<file path="config.mk">
export PLATFORM = ihp-sg13g2
export DESIGN_NAME = int_alu_arbiter
export DESIGN_NICKNAME = d
export VERILOG_FILES = /design/src/rtl/int_alu_arbiter.sv
export SDC_FILE = /design/constraint.sdc
export NUM_CORES = 1
export LEC_CHECK = 0
export BUFFER_PORTS_ARGS = -buffer_cell sg13g2_buf_2
export CAP_MARGIN = 5
export CORE_MARGIN = 17
export CORE_UTILIZATION = 46
export DETAILED_ROUTE_END_ITERATION = 8
export PLACE_DENSITY_LB_ADDON = 0.08
export SLEW_MARGIN = 30
export SYNTH_ARGS = -nofsm -noshare
export SYNTH_HDL_FRONTEND = slang
export SYNTH_SLANG_ARGS = --single-unit
</file>
<file path="constraint.sdc">
create_clock -name clk_i -period 1.6 [get_ports clk_i]
set_clock_uncertainty 0.1 [all_clocks]
set_input_delay 0.4 -clock clk_i [delete_from_list [all_inputs] [get_ports clk_i]]
set_output_delay 0.4 -clock clk_i [all_outputs]
set_load 0.01 [all_outputs]
</file>
<file path="src/rtl/int_alu_arbiter.sv">
// Round-robin arbiter sharing one combinational integer ALU between two requesters.
// Results are captured with tag and source ID into a small FIFO drained by valid/ready.
module int_alu_arbiter #(
    parameter int FIFO_DEPTH = 2,
    parameter int TAG_W      = 5,
    parameter int CNT_W      = 16
) (
    input  logic              clk_i,
    input  logic              rsn_i,
    input  logic              req0_valid_i,
    input  logic              req1_valid_i,
    output logic              req0_ready_o,
    output logic              req1_ready_o,
    input  logic [31:0]       req0_instr_i,
    input  logic [31:0]       req1_instr_i,
    input  logic [63:0]       req0_data_a_i,
    input  logic [63:0]       req1_data_a_i,
    input  logic [63:0]       req0_data_b_i,
    input  logic [63:0]       req1_data_b_i,
    input  logic [TAG_W-1:0]  req0_tag_i,
    input  logic [TAG_W-1:0]  req1_tag_i,
    output logic [31:0]       alu_instr_o,
    output logic [63:0]       alu_data_a_o,
    output logic [63:0]       alu_data_b_o,
    input  logic [63:0]       alu_data_out_i,
    output logic              res_valid_o,
    input  logic              res_ready_i,
    output logic [63:0]       res_data_o,
    output logic [TAG_W-1:0]  res_tag_o,
    output logic              res_src_o,
    output logic [CNT_W-1:0]  grant_cnt0_o,
    output logic [CNT_W-1:0]  grant_cnt1_o
);

    localparam int              PTR_W = (FIFO_DEPTH > 1) ? $clog2(FIFO_DEPTH) : 1;
    localparam logic [PTR_W:0]  FULL  = (PTR_W + 1)'(FIFO_DEPTH);

    typedef struct packed {
        logic [63:0]      data;
        logic [TAG_W-1:0] tag;
        logic             src;
    } entry_t;

    entry_t             mem_q [FIFO_DEPTH];
    entry_t             wr_entry;
    entry_t             head;
    logic [PTR_W-1:0]   wr_ptr_q, wr_ptr_d;
    logic [PTR_W-1:0]   rd_ptr_q, rd_ptr_d;
    logic [PTR_W:0]     count_q, count_d;
    logic               last_q, last_d;
    logic [CNT_W-1:0]   cnt0_q, cnt0_d;
    logic [CNT_W-1:0]   cnt1_q, cnt1_d;
    logic               gnt0, gnt1, enq, deq, space;

    assign res_valid_o = (count_q != '0);
    assign deq         = res_valid_o && res_ready_i;
    // A dequeue in the same cycle frees its slot, so a full FIFO can still accept.
    assign space       = (count_q < FULL) || deq;

    // NOTE: every output of a combinational block gets a default first, so no path infers a latch.
    always_comb begin
        gnt0 = 1'b0;
        gnt1 = 1'b0;
        if (rsn_i && space) begin
            if (req0_valid_i && req1_valid_i) begin
                gnt0 = last_q;
                gnt1 = !last_q;
            end else begin
                gnt0 = req0_valid_i;
                gnt1 = req1_valid_i;
            end
        end
    end

    always_comb begin
        alu_instr_o  = '0;
        alu_data_a_o = '0;
        alu_data_b_o = '0;
        wr_entry     = '0;
        if (gnt0) begin
            alu_instr_o  = req0_instr_i;
            alu_data_a_o = req0_data_a_i;
            alu_data_b_o = req0_data_b_i;
            wr_entry.tag = req0_tag_i;
        end else if (gnt1) begin
            alu_instr_o  = req1_instr_i;
            alu_data_a_o = req1_data_a_i;
            alu_data_b_o = req1_data_b_i;
            wr_entry.tag = req1_tag_i;
        end
        wr_entry.data = alu_data_out_i;
        wr_entry.src  = gnt1;
    end

    assign req0_ready_o = gnt0;
    assign req1_ready_o = gnt1;
    assign enq          = gnt0 || gnt1;

    always_comb begin
        wr_ptr_d = enq ? wr_ptr_q + 1'b1 : wr_ptr_q;
        rd_ptr_d = deq ? rd_ptr_q + 1'b1 : rd_ptr_q;
        count_d  = count_q;
        unique case ({enq, deq})
            2'b10:   count_d = count_q + 1'b1;
            2'b01:   count_d = count_q - 1'b1;
            default: count_d = count_q;
        endcase
        last_d = enq ? gnt1 : last_q;
        cnt0_d = (gnt0 && (cnt0_q != '1)) ? cnt0_q + 1'b1 : cnt0_q;
        cnt1_d = (gnt1 && (cnt1_q != '1)) ? cnt1_q + 1'b1 : cnt1_q;
    end

    // NOTE: sequential state uses non-blocking assignments so all flops update together at the edge.
    always_ff @(posedge clk_i or negedge rsn_i) begin
        if (!rsn_i) begin
            wr_ptr_q <= '0;
            rd_ptr_q <= '0;
            count_q  <= '0;
            last_q   <= 1'b1;
            cnt0_q   <= '0;
            cnt1_q   <= '0;
        end else begin
            wr_ptr_q <= wr_ptr_d;
            rd_ptr_q <= rd_ptr_d;
            count_q  <= count_d;
            last_q   <= last_d;
            cnt0_q   <= cnt0_d;
            cnt1_q   <= cnt1_d;
        end
    end

    // NOTE: storage is not reset; count_q alone decides whether an entry is visible.
    always_ff @(posedge clk_i) begin
        if (enq) begin
            mem_q[wr_ptr_q] <= wr_entry;
        end
    end

    assign head         = mem_q[rd_ptr_q];
    assign res_data_o   = head.data;
    assign res_tag_o    = head.tag;
    assign res_src_o    = head.src;
    assign grant_cnt0_o = cnt0_q;
    assign grant_cnt1_o = cnt1_q;

endmodule

</file>
==> run metrics, run 1 <==
outcome=finished, violations left; failing checks=max-fanout violations, negative setup slack; largest net degree at the start of global routing=17; fin crit period=1920 ps; clock sinks=177; final worst slack=-322 ps; worst hold start=alu_data_out_i[38]; clock root buffer=buf_8; peak supply drop=13.6 mV; multi-input logic area=0.00713 mm^2; CP peak stage delay=between 150 and 200 ps; fill count=1492; GRT Util Overall=0.160; Commonest cells post-synth=mux2_1, inv_1, dfrbpq_1; pre-CTS setup slack=-382 ps; starting density of the core=0.473; Synth top area share=0.482; post-synth cell types=35; Final period util=1.20; clock-pin slew on the worst setup and hold paths=30 ps; Die W=232 um; Clk pwr share=0.199; Syn-to-layout area delta=63.3%; die footprint=between 0.05 and 0.06 mm^2; DPL Wire Length=57.9 mm; Rows=roughly 50; leakage=around 860 nW; vias in the first global route=11000; cell with the most instances after synthesis=mux2_1; Sw Share=0.253; clock buffer depth=3; crit path max fanout=8; Syn Area/Cell=18.7 um^2; Finish-stage setup viols=~180; via count=10900; FF-to-FF Start=last_q$_DFFE_PN1P_; initial antenna violation count=0; Internal=16.7 mW; Worst-Skew Late Latency=roughly 370 ps; DRC viols=0; ANT cells=0; Power Dens Cells=about 760 mW/mm^2; Synth Cell Area=0.0180 mm^2; f_max=between 500 and 600 MHz; Total Wirelength=68.9 mm; IO Count=664; WL Metal3=31.6 mm; Syn Inst Count=963; Critical Path AT=1420 ps; final hold vios=0; crit-path cells=buf_1 > nand2_2 > nand4_1 > buf_2 > inv_8 > buf_16 > buf_16 > buf_8 > a22oi_1 > inv_1 > buf_2; CTS HTree Levels=5; max-fanout violation count=1; post-synth top area cell=dfrbpq_1; CP Launch Type=flop; Buf/Inv on CP=8; FF+latch area=between 0.008 and 0.009 mm^2; Pre-Repair DR Iteration Count=5; Antenna Violating Nets Remaining=0; CP required=1100 ps; max-cap violation count=0; Max Slew Vio Count=0; Setup Crit Path Kind=flop to primary output; Synth area leaders=dfrbpq_1, mux2_1, a22oi_1, inv_1, buf_8; first-pass GRT wire length=approximately 93 mm; Ys Warns=1; DR iter-0 viols=about 770; drt via density=5.68; critical path's slowest cell=dfrbpq_2; IO buf count=about 660; Worst Tran Pin Value=267 ps; Synth Register Bits=177; Comb pwr share=0.378; Net count, final=2300; hold buffers post-CTS=0; Seq/Total Area, Yosys=0.482; total grt overflow=0; part of the power in registers=0.423; cell family with most CP delay=buffers and inverters; crit end category=primary output; Metal4 WL=4.36 mm; Psw=5.63 mW; Top FF cell, synth=dfrbpq_1; post-layout util=0.773; TAP cells=0; Placer Congestion=0.763; Hold Crit Class=input pin to flop; Worst setup startpoint=last_q$_DFFE_PN1P_; unrepaired setup endpoints after global routing=true; CTS tree=done; share of layout cells above drive strength 1=0.441; DRT Metal2 WL=around 33 mm; Die H=232 um; Worst slew margin=0.894; core area=between 0.03 and 0.04 mm^2; CTS buffer count=49; Avg WL per Cell=36.0 um
placed cells by master, fill, tap and decap left out, types with 5 or more instances in the layout:
cell type | netlist | routed
inv_1 | 182 | 195
or2_1 | 6 | 6
buf_2 | 28 | 659
tiehi | 1 | 140
buf_4 | 4 | 13
mux2_1 | 207 | 206
buf_1 | 13 | 46
nand2_1 | 15 | 12
and3_1 | 5 | 5
and2_1 | 6 | 6
dfrbpq_1 | 177 | 175
buf_16 | 2 | 59
a21oi_1 | 13 | 13
buf_8 | 30 | 97
nand3_1 | 10 | 10
nor2_1 | 7 | 7
a21o_1 | 14 | 14
nor3_1 | 5 | 5
o21ai_1 | 26 | 26
nand4_1 | 14 | 14
a22oi_1 | 165 | 165
nand2b_1 | 6 | 6
xnor2_1 | 7 | 7
nand2_2 | 2 | 5
worst paths after layout:
check | end | slack, ps | cells after the start
worst max-delay path | alu_instr_o[5] | -320 | 11
worst min-delay path | mem_q[0][44]$_DFFE_PP_ | 130 | 2
worst max register to register | grant_cnt0_o[14]$_DFFE_PN0P_ | 40 | 10
worst min register to register | grant_cnt0_o[9]$_DFFE_PN0P_ | 190 | 1
max in group asynchronous | grant_cnt0_o[13]$_DFFE_PN0P_ | 480 | 4
min in group asynchronous | rd_ptr_q$_DFFE_PN0P_ | 300 | 2
per-layer routing:
| layer | track usage | part of all wire |
|---|---|---|
| Metal5 | 0.00402 | 0.0060 |
| Metal2 | 0.375 | 0.47 |
| Metal3 | 0.261 | 0.46 |
| Metal4 | 0.0104 | 0.063 |
worst reg2reg max path: cells and delay by family (launching register included):
kind                   cells  stage delay (ps)
buffers and inverters      6              600
DFF                        1              190
muxes                      1              200
and+or+nand+nor            3              370
flip-flops by register name, indices dropped and copies added, names as in the netlist:
register,cells
count_q,2
grant_cnt0_o,16
grant_cnt1_o,16
last_q,1
mem_q,140
rd_ptr_q,1
wr_ptr_q,1
metrics by stage:
step	total power, mW	area [um^2]	hold slack [ps]	std cells	TNS [ps]
CTS	21.1	27700	101	1900	-46830
floorplan	13.3	19000	170	1102	0
global route	23.1	29400	96.2	1914	-61040
detailed placement	16.4	25400	180	1831	-47510
finish	22.3	29400	128	1914	-39400
global placement	16.2	25400	180	1830	-40860
power by group through the flow:
stage | Clock, mW | Combinational, mW | Sequential (mW)
finish | 4.43 | 8.41 | 9.43
CTS | 4.46 | 7.24 | 9.42
global placement | 0 | 6.84 | 9.36
floorplan | 0 | 4.07 | 9.20
global route | 4.67 | 8.87 | 9.58
detailed placement | 0 | 6.92 | 9.45
cells by family (layout without fill, tap and decap cells):
group           count (synthesis)  count (layout)  share of synthesized area
buf+inv                       261            1073                      0.123
compound gates                219             219                      0.130
mux                           207             207                      0.209
flops                         177             177                      0.482
simple gates                   87              87                     0.0471
xor+xnor                       11              11                    0.00887
other cells                     1             140                   0.000403
cell type report:
cell class | instances | area share
sequential | 177 | 0.295
timing repair buffer | 825 | 0.339
clock inverter | 15 | 0.00278
clock buffer | 49 | 0.0512
tie | 140 | 0.0346
inverter | 184 | 0.0351
multi-input combinational | 524 | 0.243
timing repair:
item                       CTS  global route
pin swaps                   17            89
hold endpoints to repair     0             0
gates resized for setup     80           143
setup endpoints to repair  230           237
setup buffers                5            15
No activity file was read; power rests on OpenSTA's default activity.
==> run 2: changes to the inputs <==
- CORE_UTILIZATION: 46 -> 50
- clock period: 1.6 -> 2.24 ns (I/O delays scaled with it)
==> run 2 against run 1 <==
Against the previous run:
- the run ends with max-fanout violations unresolved
- die area shrank 6.8%
- clock power shrank 29%
- clock-buffer cell count is the same
- critical endpoint is now alu_data_a_o[26]
- highest routed layer unchanged
==> run metrics, run 2 (synthesized netlist as in run 1, its figures left out) <==
outcome=finished, violations left; failing checks=max-fanout violations; Worst-Skew Late Latency=370 ps; DPL Wire Length=55.3 mm; Largest register FFs=140; vias in the first global route=11000; Antenna Violating Nets Remaining=0; die footprint=between 0.05 and 0.06 mm^2; Worst R2R End=grant_cnt1_o[2]$_DFFE_PN0P_; Critical Path AT=1510 ps; largest net degree at the start of global routing=17; core area=0.0350 mm^2; Final period util=0.967; crit path to=alu_data_a_o[26]; R2R depth=10; Die H=about 220 um; DP Area=0.0250 mm^2; DR iter-0 viols=698; final hold vios=0; initial antenna violation count=1; most frequent CP cell=buf_2; share of layout cells above drive strength 1=0.414; Placer Congestion=slightly below 0.8; Crit. path cell count=10; Avg WL per Cell=34.1 um; Hold Crit Class=flop to flop; leakage=about 750 nW; Buf/Inv on CP=7; clock root buffer=buf_8; via count=10400; CP required=1580 ps; CTS tree=done; Max Slew Vio Count=0; CP Launch Type=input pin; fin crit period=2170 ps; Psw=between 3 and 4 mW; part of the power in registers=0.459; Rows=49; cell family with most CP delay=buffers and inverters; Cells after DPL=1807; max-cap violation count=0; crit path max fanout=8; total grt overflow=0; crit-path cells=buf_2 > nand2b_2 > nand4_1 > buf_2 > inv_4 > buf_8 > buf_1 > a22oi_1 > inv_1 > buf_2; Worst setup startpoint=res_ready_i; Total Wirelength=63.9 mm; IO buf count=663; clock-pin slew on the worst setup and hold paths=roughly 30 ps; Clk pwr share=0.214; Reg2Reg Setup Slack=560 ps; max-fanout violation count=1; post-route cell area=between 0.02 and 0.03 mm^2; TAP cells=0; Net count, final=2259; peak supply drop=8.67 mV; Sw Share=0.255; Worst slew margin=0.847; hold buffers post-CTS=0; Comb pwr share=0.327; Setup Crit Path Kind=input pin to primary output; FF-to-FF Start=last_q$_DFFE_PN1P_; Syn-to-layout area delta=47.9%; Die W=224 um; Layout Cells excl Fill=1873; first-pass GRT wire length=89.6 mm; Pre-Repair DR Iteration Count=4; drt via density=5.58; most frequent cells in the layout=buf_2, mux2_1, inv_1, dfrbpq_1, a22oi_1; unrepaired setup endpoints after global routing=false; Internal=around 11 mW; DRC viols=0; Power Dens Cells=551 mW/mm^2; CTS buffer count=~50; Finish-stage setup viols=0; GRT Util Overall=0.163; IO Count=664; clock buffer depth=3; f_max=462 MHz; critical path's slowest cell=buf_1; commonest non-fill, non-tap cell in the layout=buf_2; CTS HTree Levels=5; ANT cells=0; starting density of the core=0.514; Worst Tran Pin Value=384 ps; crit end category=primary output; CP peak stage delay=roughly 160 ps; clock sinks=177; Biggest register=mem_q
-- run 2: power by group through the flow --
| stage | sequential, mW | combinational, mW | clock (mW) |
|---|---|---|---|
| floorplan | 6.57 | 2.90 | 0 |
| global placement | 6.69 | 4.72 | 0 |
| detailed placement | 6.75 | 4.76 | 0 |
| CTS | 6.73 | 4.82 | 3.17 |
| global route | 6.83 | 5.17 | 3.30 |
| finish | 6.73 | 4.80 | 3.14 |
-- run 2: metal layers --
| layer | global-route usage | routed length (um) | vias to the layer above |
|---|---|---|---|
| Metal2 | 0.381 | 30400 | 4844 |
| Metal1 | - | - | 5161 |
| Metal4 | 0.0177 | 4400 | 28 |
| Metal5 | 0.000752 | 233 | - |
| Metal3 | 0.265 | 28900 | 414 |
-- run 2: final cells by class --
cell class                 instances  area, um^2
sequential                       177        8670
fill                            1515        8400
timing repair buffer             784        7240
multi-input combinational        524        7110
clock buffer                      49        1500
tie                              140        1020
inverter                         184        1010
clock inverter                    15        81.6
-- run 2: worst min-delay path by stage --
stage,cells after the start,end,from,slack [ps]
2_1_floorplan,2,mem_q[0][0]$_DFFE_PP_,mem_q[0][0]$_DFFE_PP_,170
3_3_place_gp,1,grant_cnt0_o[9]$_DFFE_PN0P_,grant_cnt0_o[9]$_DFFE_PN0P_,180
3_5_place_dp,1,grant_cnt0_o[9]$_DFFE_PN0P_,grant_cnt0_o[9]$_DFFE_PN0P_,180
4_1_cts,1,grant_cnt0_o[9]$_DFFE_PN0P_,grant_cnt0_o[9]$_DFFE_PN0P_,190
5_1_grt,1,grant_cnt0_o[9]$_DFFE_PN0P_,grant_cnt0_o[9]$_DFFE_PN0P_,200
6_report,1,grant_cnt0_o[9]$_DFFE_PN0P_,grant_cnt0_o[9]$_DFFE_PN0P_,190
-- run 2: stage by stage --
step / total power [mW] / util / TNS [ps] / hold WS, ps / setup WS (ps)
after CTS: 14.7 / 0.759 / 0 / 192 / 7.39
final: 14.7 / 0.760 / 0 / 187 / 74.9
after floorplan: 9.48 / - / 0 / 170 / 339
after global routing: 15.3 / 0.760 / 0 / 200 / 3.94
after global placement: 11.4 / 0.714 / 0 / 181 / 36.8
after detailed placement: 11.5 / 0.714 / -5.42 / 183 / -5.42
-- run 2: what timing repair did --
action / CTS / global route
cloned: 0 / 0
setup endpoints to repair: 5 / 103
setup buffers: 0 / 2
pin swaps: 1 / 1
resized for setup: 0 / 4
==> run 3: changes to the inputs <==
- CORE_MARGIN: 17 -> default
- PLACE_DENSITY: default -> 0.89
- PLACE_DENSITY_LB_ADDON: 0.08 -> default
==> run 3 against run 2 <==
Against the previous run:
- non-clock buffer count is 5 higher
- largest cell class unchanged
- the flow still finishes with violations (max-fanout violations)
- die area increased by 0.90%
- hold slack gained 2.4 ps
- largest power group unchanged
==> run metrics, run 3 (synthesized netlist as in run 1, its figures left out) <==
outcome=finished, violations left; failing checks=max-fanout violations; Cells after DPL=between 1500 and 2000; Total Wirelength=75.0 mm; unrepaired setup endpoints after global routing=false; max-fanout violation count=1; clock root buffer=buf_8; via count=about 11000; share of layout cells above drive strength 1=0.413; IO buf count=663; Net count, final=2264; CTS tree=done; crit-path cells=buf_2 > nand2b_2 > nand4_1 > buf_4 > inv_4 > buf_8 > buf_1 > a22oi_1 > inv_1 > buf_2; Worst-Skew Late Latency=370 ps; Largest register FFs=140; Antenna Violating Nets Remaining=0; DRC viols=0; crit end category=primary output; Die H=225 um; Metal4 WL=8.31 mm; Setup Crit Path Kind=input pin to primary output; Hold Crit Class=flop to flop; Final period util=0.982; cell family with most CP delay=buffers and inverters; Power Dens Cells=557 mW/mm^2; Layout Cells excl Fill=1879; largest net degree at the start of global routing=17; fin crit period=2200 ps; TAP cells=0; Syn-to-layout area delta=48.9%; leakage=780 nW; DR iter-0 viols=1109; core area=0.0350 mm^2; Critical Path AT=1540 ps; Buf/Inv on CP=7; first-pass GRT wire length=slightly above 100 mm; Die W=225 um; Worst Tran Pin Value=roughly 280 ps; Avg WL per Cell=39.9 um; starting density of the core=0.514; most frequent CP cell=buf_2; initial antenna violation count=1; clock sinks=177; die footprint=0.0505 mm^2; peak supply drop=12.1 mV; vias in the first global route=11300; CTS buffer count=49; max-cap violation count=0; CTS HTree Levels=5; Pre-Repair DR Iteration Count=5; final hold vios=0; Worst slew margin=0.890; clock buffer depth=3; crit path max fanout=8; CP required=1580 ps; clock-pin slew on the worst setup and hold paths=roughly 30 ps; Placer Congestion=0.793; total grt overflow=0; Finish-stage setup viols=0; f_max=approximately 450 MHz; DP Area=around 0.025 mm^2; Biggest register=mem_q; Max Slew Vio Count=0; Rows=49; commonest non-fill, non-tap cell in the layout=buf_2; WL Metal3=30.8 mm; critical path's slowest cell=buf_1; most frequent cells in the layout=buf_2, mux2_1, inv_1, dfrbpq_1, a22oi_1; DRT Metal2 WL=35.2 mm; CP peak stage delay=160 ps; CP Launch Type=input pin; drt via density=6.08; post-route cell area=0.0268 mm^2; DPL Wire Length=approximately 64 mm; GRT Util Overall=0.189; IO Count=664
==> run 3: changes by cell type in the layout (fill, tap and decap cells not counted), sizes merged <==
cell       previous run  this run
buf                 833       838
antennanp             0         1
==> run 3: layout make-up <==
class                           count  area, um^2
Sequential cell                   177        8670
Fill cell                        1342        8230
Timing Repair Buffer              789        7390
Multi-Input combinational cell    524        7110
Clock buffer                       49        1500
Inverter                          184        1020
Tie cell                          140        1020
Clock inverter                     15        81.6
Antenna cell                        1        5.44
==> run 3: power breakdown <==
part,switching (mW),internal [mW]
clock,1.06,2.14
sequential,0.577,6.19
combinational,2.34,2.62
total,3.98,11.0
==> run 3: worst paths after layout <==
path	depth (start not counted)	from	to	slack [ps]
max reg2reg	9	count_q[1]$_DFFE_PN0P_	mem_q[0][2]$_DFFE_PP_	680
min in group asynchronous	2	rsn_i	grant_cnt0_o[10]$_DFFE_PN0P_	450
max in group asynchronous	4	rsn_i	wr_ptr_q$_DFFE_PN0P_	1050
min	1	rd_ptr_q$_DFFE_PN0P_	rd_ptr_q$_DFFE_PN0P_	190
max	10	res_ready_i	alu_data_b_o[31]	40
min reg2reg	1	rd_ptr_q$_DFFE_PN0P_	rd_ptr_q$_DFFE_PN0P_	190
==> run 3: through the flow <==
| step | power [mW] | util | setup TNS (ps) | worst slack (ps) | hold slack (ps) |
|---|---|---|---|---|---|
| final | 14.9 | 0.765 | 0 | 40.8 | 190 |
| after global routing | 15.4 | 0.765 | 0 | 16.6 | 221 |
| after CTS | 14.9 | 0.764 | 0 | 14.4 | 192 |
| after detailed placement | 11.6 | 0.718 | -483 | -79.6 | 185 |
| after global placement | 11.3 | 0.718 | -5.21 | -5.21 | 181 |
| after floorplan | 9.48 | - | 0 | 339 | 170 |
==> run 3: timing repair <==
item / 4_1_cts / 5_1_grt
setup buffers: 0 / 1
resized for setup: 5 / 8
hold buffers: 0 / 0
setup endpoints to repair: 10 / 37
pin swaps: 0 / 3
==> run 3: routing by layer <==
layer | part of all wire | GRT usage | vias up
Metal2 | 0.47 | 0.459 | 5471
Metal1 | - | - | 5177
Metal5 | 0.0093 | 0.00635 | -
Metal4 | 0.11 | 0.0420 | 44
Metal3 | 0.41 | 0.275 | 725
